$ cat config.mk
export PLATFORM = ihp-sg13g2
export DESIGN_NAME = ternary_alu_arbiter
export DESIGN_NICKNAME = d
export VERILOG_FILES = /design/src/rtl/ternary_alu_arbiter.sv
export SDC_FILE = /design/constraint.sdc
export NUM_CORES = 1
export LEC_CHECK = 0
export BUFFER_PORTS_ARGS = -buffer_cell sg13g2_buf_2
export CAP_MARGIN = 0
export CORE_MARGIN = 24
export CORE_UTILIZATION = 34
export DETAILED_ROUTE_END_ITERATION = 8
export GPL_ROUTABILITY_DRIVEN = 0
export PLACE_DENSITY = 0.62
export SLEW_MARGIN = 5
export SYNTH_ARGS = -nofsm -noshare
export SYNTH_HDL_FRONTEND = slang
export SYNTH_SLANG_ARGS = --single-unit
export TNS_END_PERCENT = 50
$ cat constraint.sdc
create_clock -name clock -period 2.05 [get_ports clock]
set_clock_uncertainty 0.1 [all_clocks]
set_input_delay 0.205 -clock clock [delete_from_list [all_inputs] [get_ports clock]]
set_output_delay 0.205 -clock clock [all_outputs]
set_load 0.02 [all_outputs]
$ cat src/rtl/ternary_alu_arbiter.sv
// Round-robin arbiter sharing one registered ternary ALU between two requesters.
// Malformed opcodes are answered with an error response and never reach the ALU.
module ternary_alu_arbiter #(
    parameter int WORD_SIZE = 9,
    parameter int CNT_W     = 16
) (
    input  logic                   clock,
    input  logic                   reset,
    input  logic                   req0_valid,
    output logic                   req0_ready,
    input  logic [5:0]             req0_opcode,
    input  logic [2*WORD_SIZE-1:0] req0_a,
    input  logic [2*WORD_SIZE-1:0] req0_b,
    input  logic                   req1_valid,
    output logic                   req1_ready,
    input  logic [5:0]             req1_opcode,
    input  logic [2*WORD_SIZE-1:0] req1_a,
    input  logic [2*WORD_SIZE-1:0] req1_b,
    output logic                   rsp0_valid,
    input  logic                   rsp0_ready,
    output logic                   rsp1_valid,
    input  logic                   rsp1_ready,
    output logic [2*WORD_SIZE-1:0] rsp_data,
    output logic                   rsp_err,
    output logic [5:0]             alu_opcode,
    output logic [2*WORD_SIZE-1:0] alu_input1,
    output logic [2*WORD_SIZE-1:0] alu_input2,
    output logic                   alu_enable,
    input  logic [2*WORD_SIZE-1:0] alu_out,
    output logic                   busy,
    output logic [CNT_W-1:0]       op_count
);

    localparam int DW = 2 * WORD_SIZE;

    typedef enum logic [1:0] {
        IDLE,
        ISSUE,
        CAPTURE,
        RESP
    } state_t;

    state_t          state;
    state_t          state_nx;
    logic            rr_ptr;
    logic            gnt_id;
    logic            gnt0;
    logic            gnt1;
    logic            req_hs;
    logic            rsp_hs;
    logic            sel_legal;
    logic [5:0]      sel_op;
    logic [DW-1:0]   sel_a;
    logic [DW-1:0]   sel_b;

    function automatic logic op_legal(input logic [5:0] op);
        logic ok;
        case (op)
            6'b000000, 6'b000011, 6'b000101, 6'b000111,
            6'b001100, 6'b001101, 6'b001111, 6'b010011,
            6'b010100, 6'b010101, 6'b010111, 6'b011100: ok = 1'b1;
            default:                                    ok = 1'b0;
        endcase
        return ok;
    endfunction

    always_comb begin
        gnt0       = req0_valid && (!rr_ptr || !req1_valid);
        gnt1       = req1_valid && !gnt0;
        req0_ready = (state == IDLE) && !reset && gnt0;
        req1_ready = (state == IDLE) && !reset && gnt1;
        req_hs     = req0_ready || req1_ready;
        sel_op     = gnt1 ? req1_opcode : req0_opcode;
        sel_a      = gnt1 ? req1_a : req0_a;
        sel_b      = gnt1 ? req1_b : req0_b;
        sel_legal  = op_legal(sel_op);
        rsp0_valid = (state == RESP) && !gnt_id;
        rsp1_valid = (state == RESP) && gnt_id;
        rsp_hs     = (rsp0_valid && rsp0_ready) || (rsp1_valid && rsp1_ready);
        alu_enable = (state == ISSUE);
        busy       = (state != IDLE);
    end

    always_comb begin
        state_nx = state;
        case (state)
            IDLE: begin
                if (req_hs) begin
                    state_nx = sel_legal ? ISSUE : RESP;
                end
            end
            ISSUE:   state_nx = CAPTURE;
            CAPTURE: state_nx = RESP;
            RESP: begin
                if (rsp_hs) begin
                    state_nx = IDLE;
                end
            end
            default: state_nx = IDLE;
        endcase
    end

    always_ff @(posedge clock or posedge reset) begin
        if (reset) begin
            state      <= IDLE;
            rr_ptr     <= 1'b0;
            gnt_id     <= 1'b0;
            alu_opcode <= '0;
            alu_input1 <= '0;
            alu_input2 <= '0;
            rsp_data   <= '0;
            rsp_err    <= 1'b0;
            op_count   <= '0;
        end else begin
            state <= state_nx;
            if (req_hs) begin
                gnt_id     <= gnt1;
                alu_opcode <= sel_op;
                alu_input1 <= sel_a;
                alu_input2 <= sel_b;
                if (!sel_legal) begin
                    rsp_data <= '0;
                    rsp_err  <= 1'b1;
                end
            end
            if (state == CAPTURE) begin
                rsp_data <= alu_out;
                rsp_err  <= 1'b0;
            end
            // Winner of this round yields priority to the other requester.
            if (rsp_hs) begin
                op_count <= op_count + 1'b1;
                rr_ptr   <= ~gnt_id;
            end
        end
    end

endmodule
==> flow_metrics.py, run 1 <==
metrics = {
    "worst_setup_path": {
        "r2r_cells": 5,
        "cp-start-kind": "flop",
        "arrival_ns": 1.63,
        "timing.rr.end": "op_count[13]",
        "r2r-start": "op_count[1]",
        "critPathCaptureType": "flop",
        "cp_cell_sequence": "and4_1 -> and4_2 -> nand4_1 -> nor3_1 -> xor2_1",
        "crit_type": "flop to flop",
        "cp_slowest_cell": "nand4_1",
        "reg2reg_slack_ns": 0.48,
        "cp.required_ns": 2.11,
        "slowest_delay_ns": 0.34,
        "cp_max_fo": 6,
    },
    "cts": {
        "cts_tree": "done",
        "cts_root_buf": "buf_8",
        "worstSkewPairLatency_ns": 0.29,
        "cts_sinks": 81,
        "clk_path_buf_depth": 2,
        "clk_pin_slew_ns": 0.03,
        "cts_inserted_buffers": 17,
        "cts_setup_buffers": 0,
        "postCtsHoldBufs": 0,
        "htreeDepth": 4,
        "cts_resized": 0,
    },
    "timing": {
        "drv_slew": 0,
        "post-route-min-period_ns": 1.57,
        "setup_viol": 0,
        "finalCritPeriodShare": 0.766,
        "max_freq_mhz": 637,
        "finalHoldViolCount": 0,
        "tns_ns": 0,
        "slew_headroom": 0.847,
        "rsz0062_at_grt": "no",
        "drv_fanout": 1,
        "worst_slew_pin_slew_ns": 0.383,
    },
    "layout": {
        "fin_nets": 644,
        "seqCellArea_um2": 3970,
        "finalNonFillerCells": 549,
        "num-fill-cells": 1136,
        "drive_gt1_frac": 0.386,
        "antenna_cells": 0,
        "fin_util": 0.484,
        "area_delta_synth_final_pct": 38.7,
        "fin_area_um2": 9690,
        "multiInputGateArea_um2": 2860,
    },
    "min_path": {
        "holdCritStartpoint": "rsp0_ready",
        "whs_path_depth": 3,
        "min_delay_worst_endpoint": "rr_ptr",
        "hold_path.class": "input port to flop",
    },
    "routing": {
        "drtIter0Drc": 127,
        "routed_wl_mm": 17.1,
        "dr.pass1.iters": 4,
        "drc": 0,
        "avgRoutedWirePerCell_um": 31.1,
        "vias": 2915,
        "routed_via_density": 5.31,
        "antenna_left": 0,
    },
    "floorplanning": {
        "ios": 191,
        "dieHeight_um": 191,
        "dieArea_um2": 36600,
        "rows": 37,
        "die_w_um": 191,
        "nWellTaps": 0,
        "initial_core_util": 0.349,
        "core_area_um2": 20000,
    },
    "grt": {
        "grtUsagemetal4": 0,
        "grt-ovfl-total": 0,
        "grtUsagemetal3": 0.100,
        "grt_pass1_wl_mm": 25.0,
        "use_metal2": 0.153,
        "antenna_found_initial": 0,
        "grt_pass1_vias": 3299,
        "grt_max_degree": 17,
        "top_usage_layer": "Metal2",
        "grtUsageTotal": 0.0619,
    },
    "power": {
        "leakage_uw": 0.722,
        "ir_drop_v": 0.0115,
        "power_density_nw_per_um2": 720,
    },
    "synth": {
        "synth.top_cell.area_share": 0.568,
        "synth.area.top_cells": "dfrbpq_1, mux2_1, and2_1",
        "syn_area_um2": 6980,
        "synth_most_common_cell": "mux2_1",
        "synthFlopType": "dfrbpq_1",
        "synthTopCellsByCount": "mux2_1, dfrbpq_1, and2_1, buf_1",
        "synth_cell_types": 25,
        "syn_nets": 415,
        "yosysTopAreaCell": "dfrbpq_1",
        "ys_seq_elements": 81,
        "yosys_warnings": 1,
        "synth-seq-area-share": 0.568,
        "syn_avg_cell_area_um2": 22.7,
        "synthCells": 307,
    },
    "status": {
        "violations": "fanout limit",
        "status": "complete, but fails checks",
    },
    "place": {
        "placed_cell_area_um2": 8850,
        "dpl.hpwl_mm": 14.2,
        "port_buffers": 190,
        "placedCellCount": 517,
    },
    "flow_run": {
        "drv_cap": 0,
    },
}
-- layout by cell type, fill, tap and decap left out, drive strengths merged, types with 2 or more instances in the layout --
master  netlist  routed
mux2         99      99
nor2b         5       5
xnor2        10      10
nor4          2       2
buf          14     241
and3          3       3
nand2b        8       8
nor2          7       7
inv          10      25
nand4         4       4
or3           2       2
nand3         5       5
a21oi         4       4
dfrbpq       81      81
xor2          6       6
and2         19      19
and4          4       4
nand2        10      10
nor3          5       5
o21ai         7       7
-- cell families (layout without fill, tap and decap cells) --
family | after synthesis | after routing | synth area share
and+or+nand+nor | 74 | 74 | 0.101
DFF | 81 | 81 | 0.568
buffers and inverters | 24 | 266 | 0.0223
xor gates and xnor gates | 16 | 16 | 0.0333
AOI/OAI and AO/OA | 13 | 13 | 0.0179
muxes | 99 | 99 | 0.257
-- flip-flops by register name, summed over array words and instances (netlist names), 2 cells and up --
name,flops
op_count,16
rsp_data,18
alu_input2,18
state,2
alu_input1,18
alu_opcode,6
-- how the worst max path moves through the flow --
stage          slack, ns        start             end  cells after the start
6_report            0.48  op_count[1]    op_count[13]                      5
5_1_grt             0.34       rr_ptr      req1_ready                      5
4_1_cts             0.43       rr_ptr      req1_ready                      5
3_5_place_dp        0.49   req1_valid  alu_input2[16]                      5
3_3_place_gp        0.52     state[1]    rsp_data[13]                      7
2_1_floorplan       0.13        reset   alu_input1[0]                      1
-- critical path: cells and delay by family, from the launching register on --
family        cells  cell delay (ns)
simple gates      4             0.96
flops             1             0.23
xor+xnor          1             0.15
-- through the flow --
step / hold WS, ns / setup WS (ns) / power [µW]
after floorplan: 0.185 / 0.133 / 4480
after global placement: 0.172 / 0.519 / 5300
after global routing: 0.0246 / 0.338 / 7300
after CTS: 0.0140 / 0.431 / 7070
final: 0.0296 / 0.479 / 6970
after detailed placement: 0.170 / 0.489 / 5320
-- power by group --
part	internal [µW]	total, µW	switching, µW
Sequential	3070	3320	252
Clock	1190	1720	529
Combinational	998	1940	940
Total	5250	6970	1720
-- layer usage --
layer	wire length, µm	share of wire	vias to the layer above
Metal3	7490	0.44	7
Metal5	0	0	-
Metal1	-	-	1609
Metal2	9570	0.56	1299
Metal4	20	0.0012	0
-- layout make-up --
type,count,area share
flip-flops and latches,81,0.410
repair buffers,224,0.204
multi-input cells,202,0.295
clock buffers,17,0.0774
clock inverters,15,0.00843
inverters,10,0.00562
No activity file was read; power rests on OpenSTA's default activity.
==> run 2, diff against run 1 <==
Settings changed: ABC_AREA set to 1, PLACE_DENSITY 0.62 to 0.63.
Clock period 2.05 ns to 1.6 ns, I/O delays scaled along.
==> run 2 against run 1 <==
The run still ends with fanout limit unresolved. Non-clock buffer count rose by 51. First-iteration DRC count rose by 110%. Final cell count rose by 29%. Critical endpoint is now rsp_data[7]. Highest routed layer unchanged.
==> flow_metrics.py, run 2 <==
metrics = {
    "synth": {
        "syn_avg_cell_area_um2": 16.3,
        "synth.top_cell.area_share": 0.573,
        "yosysTopAreaCell": "dfrbpq_1",
        "synth.area.top_cells": "dfrbpq_1, nand2_1, a21oi_1",
        "yosys_warnings": 1,
        "syn_area_um2": 6920,
        "synthFlopType": "dfrbpq_1",
        "synth-seq-area-share": 0.573,
        "synth_cell_types": 21,
        "synth_most_common_cell": "dfrbpq_1",
        "ys_seq_elements": 81,
        "syn_nets": 532,
        "synthCells": 424,
        "synthTopCellsByCount": "dfrbpq_1, nand2_1, nor2_1, a21oi_1, o21ai_1",
    },
    "timing": {
        "tns_ns": 0,
        "post-route-min-period_ns": 1.45,
        "fin_ws_ns": 0.147,
        "setup_viol": 0,
        "worst_slew_pin_slew_ns": 0.300,
        "finalHoldViolCount": 0,
        "slew_headroom": 0.881,
        "drv_slew": 0,
        "drv_fanout": 1,
        "finalCritPeriodShare": 0.908,
        "hold_ws_ns": 0.0144,
        "max_freq_mhz": 688,
    },
    "cts": {
        "cts_root_buf": "buf_8",
        "cts_tree": "done",
        "htreeDepth": 4,
        "worstSkewPairLatency_ns": 0.29,
        "clk_path_buf_depth": 2,
        "cts_inserted_buffers": 17,
        "clk_pin_slew_ns": 0.03,
        "cts_sinks": 81,
    },
    "grt": {
        "grt_pass1_wl_mm": 28.5,
        "grt_pass1_vias": 3739,
        "grtUsagemetal3": 0.0934,
        "top_usage_layer": "Metal2",
        "grt-ovfl-total": 0,
        "grtUsageTotal": 0.0714,
        "grt_max_degree": 17,
        "use_metal2": 0.205,
        "grtUsagemetal4": 0,
        "antenna_found_initial": 0,
    },
    "layout": {
        "reg_top3": "alu_input1: 18 flops, alu_input2: 18 flops, rsp_data: 18 flops",
        "antenna_cells": 0,
        "area_delta_synth_final_pct": 48.9,
        "finalNonFillerCells": 708,
        "final_common_cell": "buf_2",
        "fin_nets": 803,
        "fin_util": 0.517,
        "num-fill-cells": 1182,
        "drive_gt1_frac": 0.331,
        "layout_common_cells": "buf_2, dfrbpq_1, nand2_1",
    },
    "routing": {
        "drtIter0Drc": 268,
        "dr.pass1.iters": 4,
        "antenna_left": 0,
        "avgRoutedWirePerCell_um": 27.8,
        "drc": 0,
        "routed_wl_mm": 19.7,
        "vias": 3801,
        "routed_via_density": 5.37,
    },
    "floorplanning": {
        "nWellTaps": 0,
        "ios": 191,
        "core_area_um2": 19900,
        "rows": 37,
        "initial_core_util": 0.347,
        "dieHeight_um": 191,
        "dieArea_um2": 36400,
        "die_w_um": 191,
    },
    "place": {
        "dpl.hpwl_mm": 15.8,
        "place_worst_setup_slack_ns": -0.0583,
        "placedCellCount": 640,
        "port_buffers": 190,
    },
    "worst_setup_path": {
        "crit_type": "flop to flop",
        "r2r_cells": 12,
        "crit_start": "rr_ptr",
        "arrival_ns": 1.53,
        "critPathCaptureType": "flop",
        "r2r-start": "rr_ptr",
        "timing.rr.end": "rsp_data[7]",
        "reg2reg_slack_ns": 0.15,
        "cp.required_ns": 1.68,
        "cp_max_fo": 8,
        "cp-endpoint": "rsp_data[7]",
        "cp-start-kind": "flop",
    },
    "power": {
        "ir_drop_v": 0.0174,
        "leakage_uw": 0.675,
        "power_density_nw_per_um2": 863,
    },
    "status": {
        "violations": "fanout limit",
        "status": "complete, but fails checks",
    },
    "flow_run": {
        "drv_cap": 0,
    },
    "min_path": {
        "hold_path.class": "input port to flop",
    },
}
run 2: cell types whose count changed in the layout (fill, tap and decap cells not counted), sizes merged, moves of 4 or more:
cell	change
a21oi	+44
and2	-19
and4	-4
buf	+18
dlygate4sd3	+33
inv	+9
mux2	-97
nand2	+58
nand2b	+33
nand3	+21
nor2	+46
o21ai	+36
run 2: metal layers:
metal   vias to the layer above  part of all wire  wire length, µm
Metal4                        0             0.035              683
Metal2                     1725              0.61            12000
Metal3                       76              0.36             7000
Metal5                        -                 0                0
Metal1                     2000                 -                -
run 2: where the power goes:
group	internal (µW)	switching, µW
Sequential	3890	299
Combinational	1010	1470
Clock	1520	696
run 2: how the worst min path moves through the flow:
stage / startpoint / to / slack [ns] / cells after the start
after global placement: op_count[15] / op_count[15] / 0.17 / 1
after CTS: req0_a[7] / alu_input1[7] / 0.001 / 3
after floorplan: alu_out[0] / rsp_data[0] / 0.16 / 2
after detailed placement: op_count[15] / op_count[15] / 0.18 / 1
final: req0_a[9] / alu_input1[9] / 0.01 / 3
after global routing: req0_a[7] / alu_input1[7] / 0.003 / 3
run 2: critical path, cell delays in order, from the launching register on:
cell	delay, ns
dfrbpq_1	0.19
inv_1	0.06
a21oi_2	0.10
buf_4	0.13
nand2b_1	0.06
nand2_1	0.08
nand3_1	0.09
nand2_1	0.05
nand3_1	0.10
nand2_2	0.10
buf_4	0.14
nand3_1	0.09
nand2_1	0.04
run 2: what timing repair did:
action / 4_1_cts / 5_1_grt
hold buffers: 32 / 1
gates resized for setup: 5 / 7
setup buffers: 0 / 3
endpoints found under the hold margin: 32 / 3
pin swaps: 0 / 0
endpoints found under the setup margin: 15 / 49
run 2: metrics by stage:
stage	power, µW	instance area, µm²
after floorplan	5490	6930
after global placement	6600	8860
after detailed placement	6650	8860
after CTS	8960	10200
after global routing	9350	10300
final	8890	10300
run 2: cell families (layout without fill, tap and decap cells):
logic type | after synthesis | count (layout) | synth area share
flops | 81 | 81 | 0.573
compound gates | 91 | 91 | 0.119
buf+inv | 42 | 326 | 0.0464
simple gates | 196 | 196 | 0.231
xor+xnor | 12 | 12 | 0.0252
mux | 2 | 2 | 0.00524
run 2: final cells by class:
| type | count | area (µm²) | share of cell area |
|---|---|---|---|
| Clock buffer | 17 | 749 | 0.0727 |
| Clock inverter | 15 | 81.6 | 0.00792 |
| Inverter | 19 | 109 | 0.0106 |
| Multi-Input combinational cell | 301 | 2650 | 0.257 |
| Sequential cell | 81 | 3970 | 0.385 |
| Timing Repair Buffer | 275 | 2740 | 0.266 |
==> run 3, diff against run 2 <==
Settings changed: SETUP_SLACK_MARGIN set to 0.15.
==> run 3 against run 2 <==
Count of clock-buffer cells in the layout unchanged. Register-to-register slack improved by 0.04 ns. Non-clock buffer count increased by 12. Combinational power increased by 2%. Critical path type unchanged. Routed wire length increased by 1.5%. The flow still finishes with violations (fanout limit). Final area increased by 1.8%. Die area unchanged. Total power increased by 0.81%. Largest power group unchanged. Via count increased by 0.97%.
==> flow_metrics.py, run 3 (same netlist as run 2, synthesis figures left out) <==
metrics = {
    "cts": {
        "cts_root_buf": "buf_8",
        "cts_sinks": 81,
        "clk_path_buf_depth": 2,
        "cts_tree": "done",
        "htreeDepth": 4,
        "cts_inserted_buffers": 17,
        "worstSkewPairLatency_ns": 0.29,
        "clk_pin_slew_ns": 0.03,
    },
    "grt": {
        "grt-ovfl-total": 0,
        "grt_pass1_wl_mm": 28.7,
        "grt_pass1_vias": 3767,
        "grtUsageTotal": 0.0719,
        "antenna_found_initial": 0,
        "grt_max_degree": 17,
    },
    "worst_setup_path": {
        "critPathCaptureType": "flop",
        "reg2reg_slack_ns": 0.19,
        "crit_type": "flop to flop",
        "arrival_ns": 1.48,
        "cp_max_fo": 8,
        "timing.rr.end": "rsp_data[16]",
        "r2r-start": "rr_ptr",
        "cp.required_ns": 1.67,
        "cp-start-kind": "flop",
        "r2r_cells": 12,
    },
    "routing": {
        "dr.max_layer_used": "Metal4",
        "drc": 0,
        "route.metal3.wl_mm": 7.02,
        "wl_metal4_um": 617,
        "drtIter0Drc": 275,
        "vias": 3838,
        "dr.pass1.iters": 4,
        "routed_via_density": 5.33,
        "routed_wl_mm": 20.0,
        "antenna_left": 0,
        "avgRoutedWirePerCell_um": 27.7,
        "wl_metal2_mm": 12.3,
    },
    "power": {
        "comb_power_share": 0.284,
        "leakage_uw": 0.667,
        "p_clk_frac": 0.247,
        "internal_power_uw": 6470,
        "ir_drop_v": 0.0177,
        "p_seq_frac": 0.469,
        "switching_share": 0.278,
        "power_density_nw_per_um2": 855,
        "p_sw_uw": 2490,
    },
    "layout": {
        "finalNonFillerCells": 720,
        "fin_util": 0.526,
        "area_delta_synth_final_pct": 51.5,
        "antenna_cells": 0,
        "fin_nets": 815,
        "final_common_cell": "buf_2",
        "reg_top3": "alu_input1: 18 flops, alu_input2: 18 flops, rsp_data: 18 flops",
        "drive_gt1_frac": 0.350,
        "layout_common_cells": "buf_2, dfrbpq_1, nand2_1",
    },
    "floorplanning": {
        "die_w_um": 191,
        "dieHeight_um": 191,
        "core_area_um2": 19900,
        "initial_core_util": 0.347,
        "nWellTaps": 0,
        "ios": 191,
        "rows": 37,
        "dieArea_um2": 36400,
    },
    "status": {
        "status": "complete, but fails checks",
        "violations": "fanout limit",
    },
    "min_path": {
        "whs_path_depth": 3,
        "hold_path.class": "input port to flop",
        "holdCritStartpoint": "req0_a[9]",
        "min_delay_worst_endpoint": "alu_input1[9]",
    },
    "place": {
        "dpl.hpwl_mm": 15.8,
        "place_worst_setup_slack_ns": -0.0583,
        "placedCellCount": 640,
        "port_buffers": 190,
    },
    "timing": {
        "worst_slew_pin_slew_ns": 0.307,
        "finalCritPeriodShare": 0.880,
        "tns_ns": 0,
        "rsz0062_at_grt": "yes",
        "setup_viol": 0,
        "max_freq_mhz": 710,
        "drv_fanout": 1,
        "slew_headroom": 0.878,
        "drv_slew": 0,
        "fin_ws_ns": 0.191,
        "finalHoldViolCount": 0,
        "post-route-min-period_ns": 1.41,
    },
    "flow_run": {
        "drv_cap": 0,
    },
}
-- run 3: changes by cell type in the layout (fill, tap and decap cells not counted), sizes merged --
cell  delta
buf     +12
-- run 3: final cells by class --
class | instances | area (µm²)
sequential | 81 | 3970
multi-input combinational | 301 | 2670
inverter | 19 | 114
clock inverter | 15 | 81.6
timing repair buffer | 287 | 2900
fill | 1177 | 9450
clock buffer | 17 | 749
-- run 3: stage by stage --
step / power, µW / instance area [µm²] / hold WS, ns
finish: 8960 / 10500 / 0.0148
global route: 9420 / 10500 / 0.00251
CTS: 8970 / 10300 / 0.00140
detailed placement: 6650 / 8860 / 0.183
global placement: 6600 / 8860 / 0.170
floorplan: 5490 / 6930 / 0.163
-- run 3: routing by layer --
| metal | GRT usage | vias up |
|---|---|---|
| Metal1 | - | 2028 |
| Metal2 | 0.207 | 1722 |
| Metal3 | 0.0935 | 88 |
| Metal4 | 0 | 0 |
| Metal5 | 0 | - |
-- run 3: worst max path at each step --
stage	to	startpoint
6_report	rsp_data[16]	rr_ptr
5_1_grt	rsp_data[16]	rr_ptr
4_1_cts	op_count[11]	op_count[0]
3_5_place_dp	rsp_data[5]	req1_valid
3_3_place_gp	rsp_data[0]	req1_valid
2_1_floorplan	alu_input1[10]	state[1]
-- run 3: worst max-delay path, stage by stage, from the launching register on --
cell	delay, ns
dfrbpq_2	0.20
inv_4	0.03
a21oi_2	0.09
buf_8	0.11
buf_8	0.07
o21ai_1	0.15
a21oi_1	0.07
nand2_1	0.05
nand3_1	0.09
nand2_2	0.09
buf_8	0.10
nand3_1	0.09
nand2_1	0.06
-- run 3: power by group through the flow --
stage	clock, µW	sequential (µW)	combinational [µW]
after floorplan	0	4610	879
after global placement	0	4200	2400
after detailed placement	0	4210	2440
after CTS	2260	4190	2510
after global routing	2360	4270	2790
final	2220	4200	2540
-- run 3: timing repair --
| item | 4_1_cts | 5_1_grt |
|---|---|---|
| setup buffers | 6 | 9 |
| resized for setup | 9 | 25 |
| hold buffers | 32 | 1 |
| hold endpoints to repair | 32 | 3 |
| pin swaps | 1 | 6 |
| endpoints found under the setup margin | 44 | 63 |
